File: config.mk
export PLATFORM = asap7
export DESIGN_NAME = ddr3_port_arbiter
export DESIGN_NICKNAME = d
export VERILOG_FILES = /design/src/rtl/ddr3_port_arbiter.sv
export SDC_FILE = /design/constraint.sdc
export NUM_CORES = 1
export LEC_CHECK = 0
export BUFFER_PORTS_ARGS = -buffer_cell BUFx2_ASAP7_75t_R
export CAP_MARGIN = 20
export CORE_AREA = 1 1 29.4 29.6
export CORNER = TC
export DETAILED_ROUTE_END_ITERATION = 12
export DIE_AREA = 0 0 30.4 30.6
export HOLD_SLACK_MARGIN = 15.0
export SKIP_CTS_REPAIR_TIMING = 1
export SLEW_MARGIN = 20
export SYNTH_ARGS = -nofsm -noshare
export SYNTH_HDL_FRONTEND = slang
export SYNTH_SLANG_ARGS = --single-unit
File: constraint.sdc
# times in ps, capacitances in fF
create_clock -name clk -period 480 [get_ports clk]
set_input_delay 96 -clock clk [delete_from_list [all_inputs] [get_ports clk]]
set_output_delay 96 -clock clk [all_outputs]
set_load 0.5 [all_outputs]
File: src/rtl/ddr3_port_arbiter.sv
// Two-port round-robin front end for a DDR3 memory controller user interface.
// Each port issues single-burst reads or writes. Reads are tagged with the
// issuing port in order, so that in-order read returns reach the right port.
module ddr3_port_arbiter #(
  parameter int ADDR_W    = 28,
  parameter int DATA_W    = 128,
  parameter int TAG_DEPTH = 8
) (
  input  logic                         clk,
  input  logic                         rst_n,
  input  logic                         init_calib_complete,
  input  logic                         p0_req,
  input  logic                         p0_rd,
  input  logic [ADDR_W-1:0]            p0_addr,
  input  logic [DATA_W-1:0]            p0_wdata,
  output logic                         p0_gnt,
  output logic [DATA_W-1:0]            p0_rdata,
  output logic                         p0_rvalid,
  input  logic                         p1_req,
  input  logic                         p1_rd,
  input  logic [ADDR_W-1:0]            p1_addr,
  input  logic [DATA_W-1:0]            p1_wdata,
  output logic                         p1_gnt,
  output logic [DATA_W-1:0]            p1_rdata,
  output logic                         p1_rvalid,
  output logic [2:0]                   app_cmd,
  output logic                         app_cmd_en,
  output logic [ADDR_W-1:0]            app_addr,
  input  logic                         app_cmd_rdy,
  output logic [DATA_W-1:0]            app_wdf_data,
  output logic                         app_wdf_wren,
  output logic                         app_wdf_end,
  input  logic                         app_wdf_rdy,
  input  logic [DATA_W-1:0]            app_rd_data,
  input  logic                         app_rd_data_valid,
  output logic [$clog2(TAG_DEPTH):0]   rd_pending,
  output logic                         err
);

  localparam int PTR_W = $clog2(TAG_DEPTH);
  localparam int CNT_W = PTR_W + 1;

  typedef enum logic [0:0] {
    ST_IDLE  = 1'b0,
    ST_ISSUE = 1'b1
  } state_t;

  state_t               state_r;
  logic                 last_gnt_r;   // port granted most recently; also the tag of the command in flight
  logic                 is_rd_r;      // command in flight is a read
  logic [TAG_DEPTH-1:0] tag_mem_r;    // one port-id bit per outstanding read
  logic [PTR_W-1:0]     wr_ptr_r;
  logic [PTR_W-1:0]     rd_ptr_r;

  logic                 tag_full_s;
  logic                 tag_empty_s;
  logic                 elig0_s;
  logic                 elig1_s;
  logic                 win_valid_s;
  logic                 win_port_s;
  logic                 win_rd_s;
  logic [ADDR_W-1:0]    win_addr_s;
  logic [DATA_W-1:0]    win_wdata_s;
  logic                 done_s;
  logic                 push_s;
  logic                 pop_s;
  logic                 head_tag_s;

  // rd_pending doubles as the tag FIFO occupancy count
  assign tag_full_s  = (rd_pending == CNT_W'(TAG_DEPTH));
  assign tag_empty_s = (rd_pending == CNT_W'(0));

  // a read needs a free tag slot; writes never do
  assign elig0_s = p0_req & (~p0_rd | ~tag_full_s);
  assign elig1_s = p1_req & (~p1_rd | ~tag_full_s);

  // Round-robin pick: on a tie the port not granted last wins
  always_comb begin
    win_valid_s = 1'b0;
    win_port_s  = 1'b0;
    if (elig0_s && elig1_s) begin
      win_valid_s = 1'b1;
      win_port_s  = ~last_gnt_r;
    end else if (elig0_s) begin
      win_valid_s = 1'b1;
      win_port_s  = 1'b0;
    end else if (elig1_s) begin
      win_valid_s = 1'b1;
      win_port_s  = 1'b1;
    end else begin
      win_valid_s = 1'b0;
      win_port_s  = 1'b0;
    end
  end

  assign win_rd_s    = win_port_s ? p1_rd    : p0_rd;
  assign win_addr_s  = win_port_s ? p1_addr  : p0_addr;
  assign win_wdata_s = win_port_s ? p1_wdata : p0_wdata;

  // reads need only the command slot; writes need command and data slots together
  assign done_s     = (state_r == ST_ISSUE) & app_cmd_rdy & (is_rd_r | app_wdf_rdy);
  assign push_s     = done_s & is_rd_r;
  assign pop_s      = app_rd_data_valid & ~tag_empty_s;
  assign head_tag_s = tag_mem_r[rd_ptr_r];

  // Command FSM: grant in IDLE, hold the command on the MC interface in ISSUE
  always_ff @(posedge clk) begin
    if (!rst_n) begin
      state_r      <= ST_IDLE;
      last_gnt_r   <= 1'b1;
      is_rd_r      <= 1'b0;
      p0_gnt       <= 1'b0;
      p1_gnt       <= 1'b0;
      app_cmd      <= 3'b000;
      app_cmd_en   <= 1'b0;
      app_addr     <= '0;
      app_wdf_data <= '0;
      app_wdf_wren <= 1'b0;
      app_wdf_end  <= 1'b0;
    end else begin
      p0_gnt <= 1'b0;
      p1_gnt <= 1'b0;
      case (state_r)
        ST_IDLE: begin
          if (init_calib_complete && win_valid_s) begin
            state_r      <= ST_ISSUE;
            last_gnt_r   <= win_port_s;
            is_rd_r      <= win_rd_s;
            p0_gnt       <= ~win_port_s;
            p1_gnt       <= win_port_s;
            app_cmd      <= win_rd_s ? 3'b001 : 3'b000;
            app_cmd_en   <= 1'b1;
            app_addr     <= win_addr_s;
            app_wdf_data <= win_wdata_s;
            app_wdf_wren <= ~win_rd_s;
            app_wdf_end  <= ~win_rd_s;
          end
        end
        ST_ISSUE: begin
          // calibration loss does not abort a command already on the bus
          if (done_s) begin
            state_r      <= ST_IDLE;
            app_cmd_en   <= 1'b0;
            app_wdf_wren <= 1'b0;
            app_wdf_end  <= 1'b0;
          end
        end
        default: begin
          state_r      <= ST_IDLE;
          app_cmd_en   <= 1'b0;
          app_wdf_wren <= 1'b0;
          app_wdf_end  <= 1'b0;
        end
      endcase
    end
  end

  // Tag FIFO, read-data steering to the owning port and the orphan-return flag
  always_ff @(posedge clk) begin
    if (!rst_n) begin
      tag_mem_r  <= '0;
      wr_ptr_r   <= '0;
      rd_ptr_r   <= '0;
      rd_pending <= '0;
      p0_rdata   <= '0;
      p1_rdata   <= '0;
      p0_rvalid  <= 1'b0;
      p1_rvalid  <= 1'b0;
      err        <= 1'b0;
    end else begin
      p0_rvalid <= 1'b0;
      p1_rvalid <= 1'b0;
      if (push_s) begin
        tag_mem_r[wr_ptr_r] <= last_gnt_r;
        wr_ptr_r            <= wr_ptr_r + PTR_W'(1);
      end
      if (pop_s) begin
        rd_ptr_r <= rd_ptr_r + PTR_W'(1);
        if (head_tag_s) begin
          p1_rdata  <= app_rd_data;
          p1_rvalid <= 1'b1;
        end else begin
          p0_rdata  <= app_rd_data;
          p0_rvalid <= 1'b1;
        end
      end
      if (app_rd_data_valid && tag_empty_s) begin
        err <= 1'b1;
      end
      case ({push_s, pop_s})
        2'b10:   rd_pending <= rd_pending + CNT_W'(1);
        2'b01:   rd_pending <= rd_pending - CNT_W'(1);
        default: rd_pending <= rd_pending;
      endcase
    end
  end

endmodule
==> results of run 1 <==
## synth_stat cells, types with 2 or more instances
cell,n,area [µm²]
AND2x2,169,14.8
AND3x1,13,1.14
AND4x1,2,0.204
AO21x1,162,14.2
AO32x1,2,0.233
AOI21x1,4,0.467
AOI221x1,128,26.1
BUFx12f,11,2.89
BUFx2,185,13.5
BUFx3,11,0.962
BUFx6f,3,0.437
DFFHQNx1,440,128
INVx1,443,19.4
NAND2x1,14,1.22
NOR2x1,137,12.0
OA211x2,139,16.2
OA21x2,319,32.6
OAI21x1,131,15.3
OR3x1,13,1.14
XNOR2x2,5,0.802
## cell families (layout without fill, tap and decap cells)
| kind of cell | Yosys count | after routing | synth area share (%) |
|---|---|---|---|
| AOI/OAI and AO/OA | 890 | 890 | 34.9 |
| buffers and inverters | 654 | 1414 | 12.3 |
| DFF | 440 | 440 | 42.3 |
| and+or+nand+nor | 352 | 352 | 10.2 |
| xor gates and xnor gates | 5 | 5 | 0.264 |
| adders and majority gates | 1 | 1 | 0.0673 |
| other | 1 | 2 | 0.0144 |
## flip-flops by register name (all words and copies together), names as in the netlist, 3 cells and up
signal,flops
app_wdf_data,128
p0_rdata,128
p1_rdata,128
app_addr,28
tag_mem_r,8
rd_pending,4
rd_ptr_r,3
wr_ptr_r,3
## cells in the final DEF (no fill, tap or decap), types with 2 or more instances in the layout
cell type	count
BUFx2	877
INVx1	442
DFFHQNx1	440
OA21x2	319
AND2x2	169
AO21x1	160
OA211x2	139
NOR2x1	137
OAI21x1	131
AOI221x1	128
BUFx3	29
BUFx16f	24
NAND2x1	14
AND3x1	13
OR3x1	13
BUFx6f	13
BUFx10	7
XNOR2x2	5
BUFx4f	5
BUFx24	5
AOI21x1	4
INVx3	4
BUFx8	3
AO21x2	2
AND4x1	2
TIELOx1	2
INVx5	2
## path summary, 6_finish.rpt
check / from / end / slack, ps / depth (start not counted)
worst min-delay path: app_rd_data[43] / p0_rdata[43] / 28 / 3
worst max-delay path: rd_ptr_r[2] / p1_rdata[50] / 65 / 7
worst min register to register: p0_rdata[45] / p0_rdata[45] / 61 / 1
worst max register to register: rd_ptr_r[2] / p1_rdata[50] / 65 / 7
## worst min-delay path, stage by stage
cell and delay [ps]:
BUFx2 16, NOR2x1 14, AOI221x1 16
## where the power goes
| part | switching, mW | internal [mW] | leakage [nW] |
|---|---|---|---|
| sequential | 0.134 | 1.49 | 98.3 |
| combinational | 0.713 | 0.619 | 227 |
| clock | 0.403 | 0.441 | 16.2 |
| total | 1.25 | 2.55 | 342 |
## through the flow
| stage | power [mW] | setup WS, ps | hold slack [ps] | utilization (%) |
|---|---|---|---|---|
| floorplan | 2.61 | 164 | 58.6 | - |
| global placement | 2.99 | 111 | 61.3 | 45.2 |
| detailed placement | 2.99 | 105 | 60.6 | 45.2 |
| CTS | 3.81 | 108 | 20.0 | 46.5 |
| global route | 3.92 | 57.2 | 23.3 | 46.7 |
| finish | 3.80 | 65.1 | 28.0 | 46.7 |
## layer usage
layer  vias up  wire [µm]  global-route usage, %
M4         422       1730                   8.39
M2       13000       3610                   27.1
M5          14        713                   5.17
M3        2054       3880                   20.4
M6           6         25                  0.307
M7           -          0                      0
M1        9204          -                      -
## layout make-up
cell class	count	area [µm²]	share of cell area [%]
clock inverters	8	0.933	0.249
clock buffers	38	9.97	2.66
well taps	263	7.67	2.04
flip-flops and latches	440	128	34.2
multi-input cells	1248	138	36.8
tie cells	2	0.0875	0.0233
repair buffers	925	70.8	18.9
inverters	443	19.4	5.18
==> impl_results.md, run 1 <==
* Vias per Instance at 7.34
* Fraction of registers with async set or reset after synthesis at 0%
* Min Tclk post-route at 415 ps
* Final std cells w/o fill at 3367
* Slowest-stage cell, CP: DFFHQNx1
* Placed instance count at 3318
* Arr. time, crit path at 497 ps
* Post-synthesis cell type count at 32
* Post-synthesis sequential area ratio at 42.3%
* Critical Path RT at 562 ps
* Critical-path maximum fanout at 51
* Die width at 30.4 µm
* Post-Syn Area per Cell at 0.130 µm²
* First-pass GRT wire length at 14300 µm
* Worst hold path class: in2reg
* Max Freq at 2410 MHz
* TritonCTS clock tree: built
* Root buffer selected by CTS: BUFx8
* Final hold violations at 0
* Worst skew pair latency at 101 ps
* Final Cycle Share at 86.4%
* Clock transition at the registers of the reported paths at 21 ps
* Design Area, Final at 375 µm²
* IO Count at 877
* Actual slew at the worst max-slew pin at 218 ps
* Share of post-route cells with drive strength above 1 at 51.9%
* Max stage delay on crit path at 79 ps
* Vias at 24700
* Initial drt markers at 440
* # fillers at 4108
* PwrDens at 10100 mW/mm²
* Port Buffers at 874
* GRT Residual Overflow at 0
* FP Rows at 105
* Post-Synthesis Cells at 2343
* Clock Path Buffers at 3
* Area Growth Syn to Fin at 23.6%
* Setup TNS at 0 ps
* FF+latch count, synth at 440
* Status: complete, no violations
* RSZ-0062 raised after global routing: no
* H-tree depth at 1
* Pins Over Slew Limit at 0
* Largest net degree at the start of global routing at 95
* Synth Cell Area at 303 µm²
* Max IR drop VDD at 4270 µV
* Startpoint class of the critical path: flop
* Setup crit end kind: flop
* Die extent in y at 30.6 µm
* GRT Total Usage at 12.3%
* Lkg Pwr at 342 nW
* CP delay by family, top: compound AO/OA/AOI/OAI gates
* Critical-path cell list: INVx1 -> NAND2x1 -> AO32x2 -> BUFx10 -> BUFx24 -> OAI21x1 -> OA211x2
* Post-route ant nets at 0
* Antenna cells at 0
* Top_reg_cell synth: DFFHQNx1
* Post-Place Cell Area at 363 µm²
* Starting Density at 37.8%
* Slew Limit Headroom at 31.8%
* MaxCap Viol Count at 0
* Drt first pass iters at 4
* DRC viols at 0
* Final wirelength at 9960 µm
* WL per Instance at 2.96 µm
* DP HPWL at 7540 µm
* Worst Skew at 11.3 ps
* Clock Sinks at 440
* Crit path buf inv count at 3
* Setup CP Type: reg2reg
* Yosys warning total at 1
* Die area at 930 µm²
* Vias in the first global route at 22500
* Final net count at 3537
* Endpoints failing setup at 0
* Gpl congestion at 0.622
* Total CTS buffers at 26
* Core ar. at 804 µm²
Note: power is estimated with default switching activity, not from simulation.
==> inputs of run 2 (changes only) <==
Settings changed: ABC_AREA from default to 1, CORE_AREA 1 1 29.4 29.6 to 1 1 29.3 29.5, DIE_AREA 0 0 30.4 30.6 to 0 0 30.3 30.5, PLACE_DENSITY from default to 0.67.
==> impl_results.md, run 2 <==
* Slew Limit Headroom at 33.9% (+2.1 points)
* Core ar. at 801 µm² (-0.38%)
* Lkg Pwr at 367 nW (+7.5%)
* Synth Cell Area at 319 µm² (+5.0%)
* Synth area leader: DFFHQNx1
* DRC viols at 0 (unchanged)
* Clock Sinks at 440 (unchanged)
* Post-synthesis sequential area ratio at 40.3% (-2.0 points)
* Critical-path maximum fanout at 66 (+29%)
* GRT Total Usage at 11.7% (-0.54 points)
* Area Growth Syn to Fin at 30.6%
* Antenna cells at 0 (unchanged)
* Gpl congestion at 0.629 (+1.0%)
* Worst Skew at 9.89 ps (-1.40 ps)
* Max Freq at 2070 MHz (-14%)
* Final hold violations at 0 (unchanged)
* Reg area at 128 µm² (unchanged)
* Synth top cells by count: INVx1 (510), DFFHQNx1 (440), NOR2x1 (429), AOI21x1 (332), OAI21x1 (296)
* Post-synthesis cell type count at 24 (-25%)
* Area share of the largest cell type after synthesis at 40.3% (-2.0 points)
* Pins Over Slew Limit at 0 (unchanged)
* FF+latch count, synth at 440 (unchanged)
* Port Buffers at 874 (unchanged)
* Vias at 26000 (+5.1%)
* RSZ-0062 raised after global routing: no
* Post-Syn Area per Cell at 0.119 µm² (-8.0%)
* Most frequent cells in the layout: BUFx2 (1158), INVx1 (508), DFFHQNx1 (440)
* Arr. time, crit path at 571 ps (+74 ps)
* Top_reg_cell synth: DFFHQNx1
* Critical Path RT at 568 ps (+7 ps)
* Area of the multi-input gates at 153 µm² (+11%)
* Commonest non-fill, non-tap cell in the layout: BUFx2
* Actual slew at the worst max-slew pin at 212 ps (-6.73 ps)
* Worst hold path class: in2reg
* PwrDens at 9900 mW/mm² (-2.2%)
* Setup crit end kind: flop
* FP Rows at 105 (unchanged)
* Detail Route M3 WL at 3870 µm (-0.18%)
* Fraction of registers with async set or reset after synthesis at 0% (unchanged)
* Yosys warning total at 1 (unchanged)
* Largest net degree at the start of global routing at 133 (+40%)
* Share of post-route cells with drive strength above 1 at 37.7% (-14 points)
* Clock Path Buffers at 3 (unchanged)
* Total CTS buffers at 27 (+3.8%)
* GRT Residual Overflow at 0 (unchanged)
* Drt first pass iters at 4 (unchanged)
* Max IR drop VDD at 4330 µV (+1.5%)
* Post-route ant nets at 0 (unchanged)
* Most numerous cell in the Yosys netlist: INVx1
* Top Registers: app_wdf_data: 128 flops, p0_rdata: 128 flops, p1_rdata: 128 flops
* Die extent in y at 30.5 µm (-0.33%)
* Vias per Instance at 6.48 (-12%)
* DP HPWL at 7340 µm (-2.7%)
* Setup CP Type: reg2reg
* Endpoints failing setup at 4 (+4)
* WL per Instance at 2.37 µm (-20%)
* MaxCap Viol Count at 0 (unchanged)
* TritonCTS clock tree: built
* Initial drt markers at 396 (-10%)
* Root buffer selected by CTS: BUFx8
* R2R setup slack at -3 ps (-68 ps)
* Min Tclk post-route at 483 ps (+67.6 ps)
* Status: finished with violations
* WL M4 at 1780 µm (+2.9%)
* Final Cycle Share at 101% (+14 points)
* Final wirelength at 9510 µm (-4.5%)
* Die width at 30.3 µm (-0.33%)
* Post-Synthesis Cells at 2672 (+14%)
* Final net count at 4175 (+18%)
* H-tree depth at 1 (unchanged)
* M2 Routed Length at 3350 µm (-7.1%)
* Startpoint class of the critical path: flop
* Setup TNS at -3.42 ps (-3.42 ps)
* First-pass GRT wire length at 13500 µm (-5.3%)
* Placed instance count at 3672 (+11%)
* # fillers at 4244 (+3.3%)
* Failing checks: setup timing
* Worst setup margin at -2.56 ps (-67.6 ps)
* IO Count at 877 (unchanged)
* Top cells by area, synth: DFFHQNx1 (40%), AOI21x1 (12%), NOR2x1 (12%), OAI21x1 (11%), INVx1 (7.0%)
* Starting Density at 39.8% (+2.0 points)
* Clock transition at the registers of the reported paths at 19 ps (-2 ps)
* Worst skew pair latency at 100 ps (about the same)
* Die area at 924 µm² (-0.65%)
* Vias in the first global route at 22200 (-1.0%)
* Final std cells w/o fill at 4006 (+19%)
-- run 2: path summary, 6_finish.rpt --
path / start / endpoint / cells past startpoint
setup / recovery: rd_pending[3] / app_wdf_data[29] / 10
hold / removal: app_rd_data[126] / p1_rdata[126] / 3
setup reg to reg: rd_pending[3] / app_wdf_data[29] / 10
hold reg to reg: app_wdf_data[32] / app_wdf_data[32] / 2
-- run 2: cells by family after synthesis --
kind of cell / count (synthesis) / share of synthesized area [%]
other: 1 / 0.0137
adder cells (fa/ha/maj): 1 / 0.0641
AO/OA/AOI/OAI: 777 / 27.2
XOR/XNOR: 1 / 0.0504
buffers and inverters: 695 / 11.5
AND/OR/NAND/NOR: 757 / 20.8
flip-flops: 440 / 40.3
-- run 2: metrics by stage --
step                      cell area (µm²)  power (mW)  utilization [%]  setup WS [ps]  hold WS, ps
final                                 416        4.12             52.0          -2.56         17.2
after CTS                             394        4.07             49.2           72.1         8.30
after global placement                381        3.19             47.6           91.7         66.1
after global routing                  416        4.26             52.0           7.05         13.7
after detailed placement              382        3.19             47.7           84.3         66.1
after floorplan                       319        2.72                -            151         63.1
-- run 2: per-layer routing --
metal	GRT usage (%)	share of wire [%]	vias up
M2	25.0	35	13300
M6	0.268	0.021	0
M7	0	0	-
M1	-	-	10200
M5	4.60	5.3	10
M4	9.95	19	449
M3	19.0	41	1984
-- run 2: final cells by class --
| type | instances | share of cell area [%] |
|---|---|---|
| Clock inverter | 8 | 0.291 |
| Tie cell | 2 | 0.0210 |
| Sequential cell | 440 | 30.8 |
| Multi-Input combinational cell | 1536 | 36.9 |
| Tap cell | 263 | 1.84 |
| Inverter | 514 | 5.45 |
| Timing Repair Buffer | 1203 | 22.1 |
| Clock buffer | 40 | 2.61 |
-- run 2: worst max-delay path, cell delays in order, from the launching register on --
cell,delay (ps)
DFFHQNx1,72
INVx2,16
NAND2x1,15
NOR2x1,20
AOI21x1,26
OAI21x1,31
BUFx10,41
BUFx24,39
BUFx24,60
NAND2x1,42
AOI21x1,16
-- run 2: report_power, final --
| group | total [mW] | switching (mW) | internal [mW] | leakage [nW] |
|---|---|---|---|---|
| registers | 1.58 | 0.0880 | 1.49 | 98.2 |
| clock network | 0.897 | 0.412 | 0.485 | 17.8 |
| logic | 1.64 | 0.949 | 0.690 | 251 |
==> inputs of run 3 (changes only) <==
Settings changed: PLACE_DENSITY 0.67 to 0.76.
==> impl_results.md, run 3 (synthesis results as in run 2) <==
* Post-route ant nets at 0 (unchanged)
* Commonest non-fill, non-tap cell in the layout: BUFx2
* Port Buffers at 874 (unchanged)
* Die extent in y at 30.5 µm (unchanged)
* M2 Routed Length at 3030 µm (-9.6%)
* Tot Pwr at 4.11 mW (-0.11%)
* Area Growth Syn to Fin at 29.9%
* Die area at 924 µm² (unchanged)
* Die width at 30.3 µm (unchanged)
* Reg area at 128 µm² (unchanged)
* DP HPWL at 6720 µm (-8.5%)
* First-pass GRT wire length at 12700 µm (-5.8%)
* Final core occ at 51.7% (-0.30 points)
* MaxCap Viol Count at 0 (unchanged)
* Worst hold path class: in2reg
* # fillers at 3883 (-8.5%)
* WL per Instance at 2.22 µm (-6.6%)
* Vias at 25700 (-1.1%)
* DRC viols at 0 (unchanged)
* P_sw at 1.44 mW (-0.45%)
* Startpoint class of the critical path: flop
* Placed instance count at 3673 (+0.027%)
* RSZ-0062 raised after global routing: no
* GRT Residual Overflow at 0 (unchanged)
* Register share of total power at 38.5% (about the same)
* Critical Path RT at 570 ps (about the same)
* Critical-path maximum fanout at 92 (+39%)
* GRT Total Usage at 10.8% (-0.96 points)
* PwrDens at 9950 mW/mm² (+0.47%)
* Final hold violations at 0 (unchanged)
* Clock transition at the registers of the reported paths at 26 ps (+7 ps)
* Top Registers: app_wdf_data: 128 flops, p0_rdata: 128 flops, p1_rdata: 128 flops
* Slew Limit Headroom at 19.7% (-14 points)
* Root buffer selected by CTS: BUFx8
* Final std cells w/o fill at 3977 (-0.72%)
* Actual slew at the worst max-slew pin at 257 ps (+45.4 ps)
* Lkg Pwr at 365 nW (-0.58%)
* Max IR drop VDD at 3550 µV (-18%)
* Clock Path Buffers at 3 (unchanged)
* Largest net degree at the start of global routing at 136 (+2.3%)
* Gpl congestion at 0.638 (+1.4%)
* Share of post-route cells with drive strength above 1 at 37.2% (-0.49 points)
* Setup TNS at 0 ps (+3.42 ps)
* Max Freq at 2220 MHz (+7.1%)
* Vias per Instance at 6.46 (-0.35%)
* Total CTS buffers at 26 (-3.7%)
* Min Tclk post-route at 451 ps (-31.9 ps)
* Status: complete, no violations
* Clk pwr share at 22.3% (+0.5 points)
* P_int at 2.67 mW (about the same)
* Setup CP Type: reg2reg
* Antenna cells at 0 (unchanged)
* Post-Place Cell Area at 382 µm² (about the same)
* Initial drt markers at 435 (+9.8%)
* Endpoints failing setup at 0 (-4)
* Area of the multi-input gates at 153 µm² (unchanged)
* Final Cycle Share at 93.9% (-6.6 points)
* Final wirelength at 8820 µm (-7.3%)
* FP Rows at 105 (unchanged)
* Design Area, Final at 414 µm² (-0.58%)
* Starting Density at 39.8% (unchanged)
* Most frequent cells in the layout: BUFx2 (1130), INVx1 (508), DFFHQNx1 (440)
* Pins Over Slew Limit at 0 (unchanged)
* TritonCTS clock tree: built
* Final net count at 4145 (-0.72%)
* WL M4 at 1490 µm (-17%)
* Clock Sinks at 440 (unchanged)
* Detail Route M3 WL at 3740 µm (-3.6%)
* Combinational Power Share at 39.2% (-0.6 points)
* Arr. time, crit path at 540 ps (-30 ps)
* Sw Ratio at 35.0% (-0.12 points)
* Core ar. at 801 µm² (unchanged)
* H-tree depth at 1 (unchanged)
* Setup crit end kind: flop
* IO Count at 877 (unchanged)
* Vias in the first global route at 22800 (+2.3%)
* Worst skew pair latency at 102 ps (+2 ps)
* Worst Skew at 14.0 ps (+4.14 ps)
* Drt first pass iters at 4 (unchanged)
## run 3: cell count changes in the layout (fill, tap and decap cells not counted), sizes merged
cell	previous run	this run
BUF	1243	1215
INV	520	519
## run 3: final timing paths
kind / from / endpoint / slack (ps) / cells after the start
min: app_rd_data[18] / p1_rdata[18] / 15 / 3
min reg2reg: rd_ptr_r[1] / rd_ptr_r[1] / 66 / 1
max: rd_pending[3] / app_wdf_data[28] / 29 / 10
max reg2reg: rd_pending[3] / app_wdf_data[28] / 29 / 10
## run 3: worst max-delay path: stages (launching register included)
cell and delay (ps):
DFFHQNx1 72, INVx2 16, NAND2x1 15, NOR2x1 19, AOI21x1 29, OAI21x1 39
BUFx24 45, BUFx24 53, NAND2x1 40, AOI21x1 16, BUFx2 22
## run 3: cell type report
type	instances	area share [%]
inverters	514	5.48
flip-flops and latches	440	31.0
clock buffers	41	2.72
well taps	263	1.85
clock inverters	7	0.282
repair buffers	1174	21.5
tie cells	2	0.0212
multi-input cells	1536	37.1
## run 3: per-layer routing
layer	track usage, %	share of wire [%]
M3	18.2	42
M5	4.68	6.4
M2	23.3	34
M7	0	0
M4	7.48	17
M6	0	0.045
## run 3: power groups by stage
stage	Clock (mW)	Combinational (mW)	Sequential [mW]
3_5_place_dp	0	1.55	1.62
4_1_cts	0.925	1.56	1.58
2_1_floorplan	0	1.11	1.61
3_3_place_gp	0	1.54	1.62
5_1_grt	0.958	1.70	1.59
6_report	0.919	1.61	1.58
## run 3: per-stage QoR
step / hold slack, ps / setup slack (ps)
3_5_place_dp: 66.1 / 84.3
6_report: 15.0 / 29.4
2_1_floorplan: 63.1 / 151
4_1_cts: 1.69 / 86.0
3_3_place_gp: 66.0 / 89.7
5_1_grt: 14.0 / 21.9
